--- src/rtl/regfile_access_ctrl.sv ---
// Arbiter in front of the integer register file. After reset it zero-fills every
// non-zero register, then shares the write port and read port 2 between core and debug.
module regfile_access_ctrl #(
  parameter int REG_DATA_WIDTH = 32,
  parameter int REG_SEL_BITS   = 5,
  parameter int STARVE_LIMIT   = 8
) (
  input  logic                      clock,
  input  logic                      reset,
  input  logic                      wb_wEn,
  input  logic [REG_SEL_BITS-1:0]   wb_sel,
  input  logic [REG_DATA_WIDTH-1:0] wb_data,
  input  logic [REG_SEL_BITS-1:0]   core_rs2_sel,
  input  logic                      core_rs2_used,
  input  logic                      dbg_req,
  input  logic                      dbg_we,
  input  logic [REG_SEL_BITS-1:0]   dbg_sel,
  input  logic [REG_DATA_WIDTH-1:0] dbg_wdata,
  output logic                      dbg_ready,
  output logic                      dbg_rvalid,
  output logic [REG_DATA_WIDTH-1:0] dbg_rdata,
  output logic                      rf_wEn,
  output logic [REG_SEL_BITS-1:0]   rf_write_sel,
  output logic [REG_DATA_WIDTH-1:0] rf_write_data,
  output logic [REG_SEL_BITS-1:0]   rf_read_sel2,
  input  logic [REG_DATA_WIDTH-1:0] rf_read_data2,
  output logic                      init_busy,
  output logic                      core_stall
);

  typedef enum logic {INIT, RUN} state_t;

  localparam logic [REG_SEL_BITS-1:0] LAST_IDX = '1;
  localparam logic [7:0]              LIMIT    = 8'(STARVE_LIMIT);

  state_t                  state, state_next;
  logic [REG_SEL_BITS-1:0] idx;
  logic [7:0]              wait_cnt;
  logic                    core_wr;
  logic                    dbg_wr_grant;
  logic                    dbg_rd_grant;

  // NOTE: state registers use non-blocking assignments so every flop samples pre-edge values.
  always_ff @(posedge clock) begin
    if (reset) begin
      state      <= INIT;
      idx        <= REG_SEL_BITS'(1);
      wait_cnt   <= '0;
      dbg_rvalid <= 1'b0;
      dbg_rdata  <= '0;
    end else begin
      state <= state_next;
      if (state == INIT) idx <= idx + 1'b1;
      // Counts only cycles in which a live request was refused; any accept or idle clears it.
      if (state == RUN && dbg_req && !dbg_ready) wait_cnt <= wait_cnt + 8'd1;
      else                                       wait_cnt <= '0;
      dbg_rvalid <= dbg_rd_grant;
      if (dbg_rd_grant) dbg_rdata <= rf_read_data2;
    end
  end

  // NOTE: every output of this block gets a default first, so no path can infer a latch.
  always_comb begin
    state_next    = state;
    init_busy     = 1'b1;
    core_stall    = 1'b0;
    dbg_ready     = 1'b0;
    core_wr       = 1'b0;
    dbg_wr_grant  = 1'b0;
    dbg_rd_grant  = 1'b0;
    rf_wEn        = 1'b0;
    rf_write_sel  = wb_sel;
    rf_write_data = wb_data;
    rf_read_sel2  = core_rs2_sel;
    if (!reset) begin
      case (state)
        INIT: begin
          rf_wEn        = 1'b1;
          rf_write_sel  = idx;
          rf_write_data = '0;
          if (idx == LAST_IDX) state_next = RUN;
        end
        RUN: begin
          init_busy    = 1'b0;
          core_stall   = (wait_cnt == LIMIT);
          // A forced stall masks the core's port requests so debug wins unconditionally.
          core_wr      = wb_wEn && (wb_sel != '0) && !core_stall;
          dbg_wr_grant = dbg_req && dbg_we && !core_wr;
          dbg_rd_grant = dbg_req && !dbg_we && (!core_rs2_used || core_stall);
          dbg_ready    = dbg_wr_grant || dbg_rd_grant;
          if (core_wr) begin
            rf_wEn = 1'b1;
          end else if (dbg_wr_grant) begin
            rf_wEn        = (dbg_sel != '0);
            rf_write_sel  = dbg_sel;
            rf_write_data = dbg_wdata;
          end
          if (dbg_rd_grant) rf_read_sel2 = dbg_sel;
        end
        default: ;
      endcase
    end
  end

endmodule

--- config.mk ---
export PLATFORM = asap7
export DESIGN_NAME = regfile_access_ctrl
export DESIGN_NICKNAME = d
export VERILOG_FILES = /design/src/rtl/regfile_access_ctrl.sv
export SDC_FILE = /design/constraint.sdc
export NUM_CORES = 1
export LEC_CHECK = 0
export ABC_AREA = 1
export BUFFER_PORTS_ARGS = -buffer_cell BUFx2_ASAP7_75t_R
export CAP_MARGIN = 10
export CELL_PAD_IN_SITES_DETAIL_PLACEMENT = 1
export CELL_PAD_IN_SITES_GLOBAL_PLACEMENT = 2
export CORE_ASPECT_RATIO = 0.6
export CORE_MARGIN = 1
export CORE_UTILIZATION = 28
export CORNER = TC
export CTS_CLUSTER_SIZE = 12
export DETAILED_ROUTE_END_ITERATION = 8
export HOLD_SLACK_MARGIN = 15.0
export PLACE_DENSITY = 0.83
export SYNTH_ARGS = -nofsm -noshare
export SYNTH_HDL_FRONTEND = slang
export SYNTH_SLANG_ARGS = --single-unit
--- constraint.sdc ---
# times in ps, capacitances in fF
create_clock -name clock -period 620 [get_ports clock]
set_input_delay 124 -clock clock [delete_from_list [all_inputs] [get_ports clock]]
set_output_delay 124 -clock clock [all_outputs]
set_load 1 [all_outputs]
==> flow_metrics.env, run 1 <==
export IMPL_finalSetupViolations=0
export IMPL_grt_pass1_vias=4090
export IMPL_r2r_end="dbg_rdata[27]"
export IMPL_drt_pass1_iter_count=2
export IMPL_grt_pass1_wl_um=2050
export IMPL_track_usage=0.0711
export IMPL_cts_hold_buf=0
export IMPL_clock_path_buffers=2
export IMPL_dp_hpwl_um=1120
export IMPL_outcome="complete, no violations"
export IMPL_cp_data_required_time_ps=496
export IMPL_synth_top_cell_area_share=0.295
export IMPL_ant_nets=0
export IMPL_cp_max_fo=23
export IMPL_cp_endpoint="rf_write_data[12]"
export IMPL_cts_root_buffer="BUFx4"
export IMPL_drtIter0Drc=76
export IMPL_reg2reg_depth=5
export IMPL_r2r_start="state"
export IMPL_drive_above_1_share=0.395
export IMPL_nFillCells=1090
export IMPL_p_per_area_mw_per_mm2=3200
export IMPL_max_freq_mhz=1910
export IMPL_row_count=36
export IMPL_skew_ps=4.71
export IMPL_routed_via_count=3938
export IMPL_postCtsResizedCells=0
export IMPL_slew_violations=0
export IMPL_clk_latency_ps=60
export IMPL_routed_wirelength_um=1300
export IMPL_synthFlopType="DFFHQNx1"
export IMPL_dp_cells=652
export IMPL_clk_pin_slew_ps=28
export IMPL_chipWidth_um=18.6
export IMPL_worst_slew_pin_transition_ps=161
export IMPL_path_common_cell="NOR2x2"
export IMPL_rsz0062_at_grt="no"
export IMPL_core_um2=161
export IMPL_syn_inst=402
export IMPL_ioPinCount=196
export IMPL_die_area_um2=223
export IMPL_crit_path_start_kind="flip-flop"
export IMPL_m3_length_um=501
export IMPL_synth_commonest_cells="INVx1, OAI21x1, DFFHQNx1"
export IMPL_numClockSinks=47
export IMPL_dr_wl_m4_um=204
export IMPL_start_util=0.288
export IMPL_hold_viol_final=0
export IMPL_die_y_um=12.0
export IMPL_synth_top_cell_by_area="DFFHQNx1"
export IMPL_drv_cap=0
export IMPL_area_growth_pct=33.6
export IMPL_cts_buffers=5
export IMPL_tns_ps=0
export IMPL_gp_congestion=0.537
export IMPL_ys_ff_latch=47
export IMPL_antenna_cells=0
export IMPL_worstPathCellList="NOR2x2 > INVx2 > NOR2x2 > NAND2x1 > OAI21x1 > BUFx2"
export IMPL_post_route_period_util=0.842
export IMPL_cts_setup_buffers=0
export IMPL_ys_async_sr_fraction=0
export IMPL_grt_max_degree=41
export IMPL_drc_errors=0
export IMPL_ys_seq_area_frac=0.295
export IMPL_ir_drop_mv=1.39
export IMPL_synth_nets=519
export IMPL_wl_per_cell_um=1.97
export IMPL_critPathSlowestCell="DFFHQNx1"
export IMPL_p_leak_nw=54.4
export IMPL_cp_top_family="simple AND/OR/NAND/NOR gates"
export IMPL_ctsHtreeMaxLevel=2
export IMPL_grt_overflow_total=0
export IMPL_cp_end_kind="output pin"
export IMPL_crit_start="state"
export IMPL_tritoncts="done"
export IMPL_synth_area_leaders="DFFHQNx1, OAI21x1, AOI21x1"
export IMPL_hold_path_class="flip-flop to flip-flop"
export IMPL_critPathBufInv=2
export IMPL_port_buffer_count=195
export IMPL_avgSynthCellArea_um2=0.115
export IMPL_syn_area_um2=46.4
export IMPL_fin_cells=660
export IMPL_synth_distinct_cells=26
export IMPL_relSlewSlack=0.496
export IMPL_cpPeakStageDelay_ps=86
export IMPL_wl_m2_um=508
export IMPL_crit_type="flip-flop to output pin"
export IMPL_nets=704
export IMPL_power_total_mw=0.198
export IMPL_crit_cells=6
export IMPL_r2r_slack_ps=207
export IMPL_finalCriticalPeriod_ps=522
export IMPL_viasPerCell=5.97
export IMPL_synth_most_common_cell="INVx1"
export IMPL_cp_arrival_ps=398
export IMPL_yosysWarnings=1
layer usage:
layer  share of wire  GRT usage
M7                 0          0
M6                 0          0
M5             0.067     0.0287
M4              0.16     0.0480
M3              0.39      0.116
M2              0.39      0.162
cells by family (layout without fill, tap and decap cells):
group / after synthesis / in the layout / synth area share
flip-flops: 47 / 47 / 0.295
AND/OR/NAND/NOR: 97 / 97 / 0.198
XOR/XNOR: 5 / 5 / 0.0173
AO/OA/AOI/OAI: 142 / 142 / 0.354
buffers and inverters: 111 / 297 / 0.135
worst register-to-register path: cells and delay by family, from the launching register on:
| kind | cells | stage delay (ps) |
|---|---|---|
| buffers and inverters | 1 | 93 |
| AOI/OAI and AO/OA | 2 | 56 |
| DFF | 1 | 86 |
| and+or+nand+nor | 2 | 165 |
area by class of cell:
| class | count | area, um2 | share of cell area |
|---|---|---|---|
| clock inverters | 1 | 0.117 | 0.00188 |
| repair buffers | 201 | 14.7 | 0.238 |
| inverters | 88 | 3.89 | 0.0628 |
| clock buffers | 7 | 1.02 | 0.0165 |
| multi-input cells | 244 | 26.4 | 0.426 |
| well taps | 72 | 2.10 | 0.0339 |
| flip-flops and latches | 47 | 13.7 | 0.221 |
cell usage in the layout (no fill, tap or decap), drive strengths merged:
cell type,instances
AND2,3
AND3,4
AO21,13
AOI21,39
BUF,208
DFFHQN,47
INV,89
NAND2,41
NAND3,1
NOR2,41
NOR3,2
OA21,3
OA211,1
OAI21,77
OAI22,9
OR3,4
OR5,1
XNOR2,1
XOR2,4
worst min path at each step:
stage / from / endpoint / slack, ps / cells after the start
2_1_floorplan: dbg_rdata[0] / dbg_rdata[0] / 51 / 1
3_3_place_gp: dbg_rdata[3] / dbg_rdata[3] / 53 / 1
3_5_place_dp: dbg_rdata[15] / dbg_rdata[15] / 53 / 1
4_1_cts: dbg_rdata[14] / dbg_rdata[14] / 53 / 1
5_1_grt: dbg_rdata[14] / dbg_rdata[14] / 54 / 1
6_report: dbg_rdata[14] / dbg_rdata[14] / 52 / 1
where the power goes:
group	switching [mW]	internal (mW)	leakage, nW
clock network	0.0314	0.0334	1.53
logic	0.0218	0.0209	42.5
registers	0.000830	0.0897	10.3
total	0.0540	0.144	54.4
state kept, by name, summed over array words and instances (netlist names):
name and count:
dbg_rvalid 1, state 1, idx 5, wait_cnt 8, dbg_rdata 32
metrics by stage:
step                setup slack [ps]  area (um2)  hold WS [ps]   util
floorplan                        196        46.4          51.4      -
global placement                 108        60.8          52.6  0.378
detailed placement              96.8        60.8          53.2  0.378
CTS                             95.8        62.0          52.8  0.385
global route                    74.7        62.0          53.5  0.385
finish                          97.8        62.0          52.0  0.385
Note: power is estimated with default switching activity, not from simulation.
==> run 2: changes to the inputs <==
--- a/config.mk
+++ b/config.mk
@@ -12,12 +12,12 @@
 export CELL_PAD_IN_SITES_GLOBAL_PLACEMENT = 2
 export CORE_ASPECT_RATIO = 0.6
 export CORE_MARGIN = 1
-export CORE_UTILIZATION = 28
+export CORE_UTILIZATION = 24
 export CORNER = TC
 export CTS_CLUSTER_SIZE = 12
 export DETAILED_ROUTE_END_ITERATION = 8
 export HOLD_SLACK_MARGIN = 15.0
-export PLACE_DENSITY = 0.83
+export PLACE_DENSITY = 0.76
 export SYNTH_ARGS = -nofsm -noshare
 export SYNTH_HDL_FRONTEND = slang
 export SYNTH_SLANG_ARGS = --single-unit
==> constraint.sdc (replaced) <==
# times in ps, capacitances in fF
create_clock -name clock -period 475 [get_ports clock]
set_input_delay 95 -clock clock [delete_from_list [all_inputs] [get_ports clock]]
set_output_delay 95 -clock clock [all_outputs]
set_load 1 [all_outputs]
==> flow_metrics.env, run 2 (same netlist as run 1, synthesis figures left out) <==
export IMPL_final_common_cell="BUFx2"
export IMPL_grt_max_degree=41
export IMPL_grt_pass1_wl_um=2060
export IMPL_grt_pass1_vias=4208
export IMPL_regMostFlops="dbg_rdata"
export IMPL_postCtsResizedCells=0
export IMPL_post_route_period_util=0.947
export IMPL_crit_start="wait_cnt[3]"
export IMPL_crit_type="flip-flop to output pin"
export IMPL_core_um2=188
export IMPL_clock_path_buffers=2
export IMPL_finalSetupViolations=0
export IMPL_critPathSlowestCell="DFFHQNx1"
export IMPL_cp_max_fo=9
export IMPL_drc_errors=0
export IMPL_cp_arrival_ps=355
export IMPL_routed_via_count=3926
export IMPL_cts_buffers=5
export IMPL_tns_ps=0
export IMPL_drv_cap=0
export IMPL_grt_overflow_total=0
export IMPL_largest_register_ffs=32
export IMPL_drive_above_1_share=0.398
export IMPL_relSlewSlack=0.483
export IMPL_clk_pin_slew_ps=30
export IMPL_cp_top_family="simple AND/OR/NAND/NOR gates"
export IMPL_cp_data_required_time_ps=380
export IMPL_worstPathCellList="INVx2 > NAND2x2 > NOR2x2 > NAND2x2 > AOI21x1 > NAND2x1 > BUFx3 > AO21x1 > BUFx2"
export IMPL_chipWidth_um=19.9
export IMPL_post_route_util=0.332
export IMPL_fin_cells=669
export IMPL_area_growth_pct=34.7
export IMPL_die_area_um2=255
export IMPL_viasPerCell=5.87
export IMPL_hold_viol_final=0
export IMPL_die_y_um=12.8
export IMPL_worst_slew_pin_transition_ps=166
export IMPL_numClockSinks=47
export IMPL_cts_setup_buffers=0
export IMPL_max_freq_mhz=2220
export IMPL_nFillCells=1190
export IMPL_dp_hpwl_um=1150
export IMPL_skew_ps=3.61
export IMPL_cts_root_buffer="BUFx4"
export IMPL_gp_congestion=0.553
export IMPL_place_ws_ps=77.4
export IMPL_outcome="complete, no violations"
export IMPL_slew_violations=0
export IMPL_port_buffer_count=195
export IMPL_p_per_area_mw_per_mm2=3990
export IMPL_drtIter0Drc=66
export IMPL_path_common_cell="NAND2x2"
export IMPL_finalCriticalPeriod_ps=450
export IMPL_ctsHtreeMaxLevel=2
export IMPL_nets=707
export IMPL_ir_drop_mv=1.37
export IMPL_power_total_mw=0.249
export IMPL_largestRegisters="dbg_rdata (32), wait_cnt (8), idx (5)"
export IMPL_wl_per_cell_um=1.98
export IMPL_r2r_start="wait_cnt[3]"
export IMPL_critPathBufInv=3
export IMPL_min_from="dbg_rdata[4]"
export IMPL_cpPeakStageDelay_ps=69
export IMPL_start_util=0.246
export IMPL_antenna_cells=0
export IMPL_p_leak_nw=54.8
export IMPL_dp_cells=661
export IMPL_cp_end_kind="output pin"
export IMPL_crit_path_start_kind="flip-flop"
export IMPL_cts_hold_buf=0
export IMPL_ioPinCount=196
export IMPL_clk_latency_ps=59
export IMPL_hold_path_class="flip-flop to flip-flop"
export IMPL_drt_pass1_iter_count=2
export IMPL_fin_ws_ps=25.4
export IMPL_track_usage=0.0635
export IMPL_routed_wirelength_um=1330
export IMPL_row_count=39
export IMPL_tritoncts="done"
export IMPL_rsz0062_at_grt="no"
export IMPL_layout_cells_most_common_list="BUFx2, INVx1, OAI21x1"
export IMPL_ant_nets=0
-- run 2: cell type report --
| class | count | area (um2) | area share |
|---|---|---|---|
| Sequential cell | 47 | 13.7 | 0.219 |
| Tap cell | 78 | 2.27 | 0.0364 |
| Clock inverter | 2 | 0.423 | 0.00677 |
| Timing Repair Buffer | 204 | 15.1 | 0.241 |
| Multi-Input combinational cell | 244 | 26.4 | 0.423 |
| Inverter | 88 | 3.89 | 0.0623 |
| Clock buffer | 6 | 0.714 | 0.0114 |
-- run 2: path summary, 6_finish.rpt --
kind / endpoint / slack [ps] / cells after the start
worst max-delay path: rf_read_sel2[0] / 25 / 9
worst min register to register: dbg_rdata[4] / 52 / 1
worst min-delay path: dbg_rdata[4] / 52 / 1
worst max register to register: dbg_rdata[27] / 113 / 9
-- run 2: report_power, final --
part | internal [mW] | switching, mW | total [mW] | leakage, nW
registers | 0.117 | 0.00109 | 0.118 | 10.3
clock network | 0.0310 | 0.0436 | 0.0746 | 1.17
logic | 0.0277 | 0.0286 | 0.0563 | 43.3
-- run 2: per-stage QoR --
| stage | hold WS, ps | cell area, um2 |
|---|---|---|
| after global placement | 52.7 | 61.3 |
| after floorplan | 51.4 | 46.4 |
| after CTS | 51.6 | 62.5 |
| after detailed placement | 53.2 | 61.3 |
| final | 52.3 | 62.5 |
| after global routing | 50.6 | 62.5 |
-- run 2: metal layers --
metal | GRT usage | wire (um)
M5 | 0.0247 | 89
M2 | 0.138 | 477
M3 | 0.110 | 517
M4 | 0.0436 | 241
M6 | 0 | 0
M7 | 0 | 0
==> run 3: changes to the inputs <==
--- a/config.mk
+++ b/config.mk
@@ -5,14 +5,13 @@
 export SDC_FILE = /design/constraint.sdc
 export NUM_CORES = 1
 export LEC_CHECK = 0
-export ABC_AREA = 1
 export BUFFER_PORTS_ARGS = -buffer_cell BUFx2_ASAP7_75t_R
 export CAP_MARGIN = 10
 export CELL_PAD_IN_SITES_DETAIL_PLACEMENT = 1
 export CELL_PAD_IN_SITES_GLOBAL_PLACEMENT = 2
 export CORE_ASPECT_RATIO = 0.6
 export CORE_MARGIN = 1
-export CORE_UTILIZATION = 24
+export CORE_UTILIZATION = 23
 export CORNER = TC
 export CTS_CLUSTER_SIZE = 12
 export DETAILED_ROUTE_END_ITERATION = 8
==> flow_metrics.env, run 3 <==
export IMPL_design_area_um2=56.6
export IMPL_critPathBufInv=2
export IMPL_row_count=37
export IMPL_wl_per_cell_um=2.39
export IMPL_fin_ws_ps=19.6
export IMPL_p_per_area_mw_per_mm2=4080
export IMPL_ant_nets=0
export IMPL_cts_root_buffer="BUFx4"
export IMPL_m3_usage=0.123
export IMPL_ys_seq_area_frac=0.337
export IMPL_grt_pass1_vias=4111
export IMPL_largestRegisters="dbg_rdata (32), wait_cnt (8), idx (5)"
export IMPL_cp_end_kind="output pin"
export IMPL_synth_distinct_cells=24
export IMPL_nets=644
export IMPL_port_buffer_count=195
export IMPL_finalCriticalPeriod_ps=455
export IMPL_cp_top_family="simple AND/OR/NAND/NOR gates"
export IMPL_crit_type="flip-flop to output pin"
export IMPL_dr_wl_m4_um=153
export IMPL_grt_pass1_wl_um=2130
export IMPL_cts_buffers=5
export IMPL_drt_pass1_iter_count=4
export IMPL_ys_async_sr_fraction=0
export IMPL_clk_pin_slew_ps=28
export IMPL_core_um2=171
export IMPL_cts_hold_buf=0
export IMPL_synth_top_cell_by_area="DFFHQNx1"
export IMPL_gp_congestion=0.589
export IMPL_synthFlopType="DFFHQNx1"
export IMPL_yosysWarnings=1
export IMPL_rsz0062_at_grt="no"
export IMPL_slew_violations=0
export IMPL_timing_hold_ws_ps=55.7
export IMPL_post_route_period_util=0.959
export IMPL_dp_hpwl_um=1120
export IMPL_ys_ff_latch=47
export IMPL_use_m2=0.156
export IMPL_hold_depth=2
export IMPL_antenna_cells=0
export IMPL_chipWidth_um=19.2
export IMPL_tritoncts="done"
export IMPL_cp_max_fo=17
export IMPL_grt_max_degree=42
export IMPL_start_util=0.238
export IMPL_critPathSlowestCell="DFFHQNx1"
export IMPL_relSlewSlack=0.664
export IMPL_outcome="complete, no violations"
export IMPL_largest_register_ffs=32
export IMPL_path_common_cell="AO21x1"
export IMPL_finalSetupViolations=0
export IMPL_syn_inst=342
export IMPL_drtIter0Drc=123
export IMPL_viasPerCell=6.88
export IMPL_grt_overflow_total=0
export IMPL_hold_viol_final=0
export IMPL_ioPinCount=196
export IMPL_avgSynthCellArea_um2=0.119
export IMPL_final_common_cell="BUFx2"
export IMPL_skew_ps=3.07
export IMPL_numClockSinks=47
export IMPL_post_route_util=0.331
export IMPL_grt_util_m4=0.0386
export IMPL_wl_m2_um=568
export IMPL_place_area_um2=55.5
export IMPL_drc_errors=0
export IMPL_place_ws_ps=62.3
export IMPL_synth_nets=459
export IMPL_power_total_mw=0.231
export IMPL_max_freq_mhz=2200
export IMPL_area_growth_pct=39.3
export IMPL_hold_path_class="input port to flip-flop"
export IMPL_regMostFlops="dbg_rdata"
export IMPL_cp_arrival_ps=360
export IMPL_crit_path_start_kind="flip-flop"
export IMPL_clk_latency_ps=58
export IMPL_synth_most_common_cell="AND3x1"
export IMPL_worstPathCellList="NAND2x1 > OR5x1 > AO21x1 > OR2x2 > INVx3 > AND2x2 > AO21x1 > BUFx2"
export IMPL_ir_drop_mv=0.981
export IMPL_top_usage_layer="M2"
export IMPL_track_usage=0.0715
export IMPL_tns_ps=0
export IMPL_routed_wirelength_um=1440
export IMPL_cpPeakStageDelay_ps=70
export IMPL_layout_cells_most_common_list="BUFx2, AND3x1, DFFHQNx1"
export IMPL_worst_slew_pin_transition_ps=107
export IMPL_dp_cells=592
export IMPL_synth_commonest_cells="AND3x1, DFFHQNx1, INVx1"
export IMPL_die_y_um=12.3
export IMPL_die_area_um2=236
export IMPL_clock_path_buffers=2
export IMPL_m3_length_um=574
export IMPL_fin_cells=602
export IMPL_drive_above_1_share=0.521
export IMPL_crit_cells=8
export IMPL_p_leak_nw=56.4
export IMPL_cp_data_required_time_ps=380
export IMPL_synth_top_cell_area_share=0.337
export IMPL_synth_area_leaders="DFFHQNx1, AO221x1, AND3x1"
export IMPL_drv_cap=0
export IMPL_syn_area_um2=40.6
export IMPL_routed_via_count=4139
export IMPL_ctsHtreeMaxLevel=2
export IMPL_reg2reg_depth=8
## run 3: cell types whose count changed after synthesis, moves of 18 or more
cell	change
NAND2x1	-24
AND2x2	+18
OAI21x1	-76
NOR2x1	-34
AO21x1	+28
AOI21x1	-37
AO221x1	+33
AND3x1	+46
INVx1	-44
OA21x2	+30
## run 3: kinds of logic (layout without fill, tap and decap cells)
group | Yosys count | count (layout) | synth area share
xor gates and xnor gates | 3 | 3 | 0.0118
buffers and inverters | 70 | 256 | 0.103
DFF | 47 | 47 | 0.337
and+or+nand+nor | 107 | 107 | 0.234
AOI/OAI and AO/OA | 115 | 115 | 0.314
## run 3: path summary, 6_finish.rpt
kind / start / endpoint / slack [ps]
setup / recovery: wait_cnt[5] / rf_read_sel2[4] / 20
hold reg to reg: state / state / 66
hold / removal: rf_read_data2[15] / dbg_rdata[15] / 56
setup reg to reg: wait_cnt[5] / dbg_rdata[7] / 131
## run 3: what timing repair did
item,4_1_cts,5_1_grt
setup buffers,2,0
resized for setup,0,1
endpoints found under the setup margin,2,5
## run 3: final cells by class
cell class | instances | area (um2)
inverters | 43 | 1.91
flip-flops and latches | 47 | 13.7
multi-input cells | 225 | 22.8
repair buffers | 205 | 15.2
clock buffers | 8 | 0.860
fillers | 1069 | 114
well taps | 74 | 2.16
## run 3: metal layers
| layer | up-vias | part of all wire |
|---|---|---|
| M4 | 154 | 0.11 |
| M1 | 1587 | - |
| M5 | 0 | 0.098 |
| M6 | 0 | 0 |
| M7 | - | 0 |
| M3 | 322 | 0.40 |
| M2 | 2076 | 0.40 |
## run 3: power breakdown
| group | leakage, nW | switching, mW | internal [mW] |
|---|---|---|---|
| logic | 45.1 | 0.0174 | 0.0249 |
| registers | 10.3 | 0.00110 | 0.117 |
| clock network | 1.04 | 0.0385 | 0.0321 |
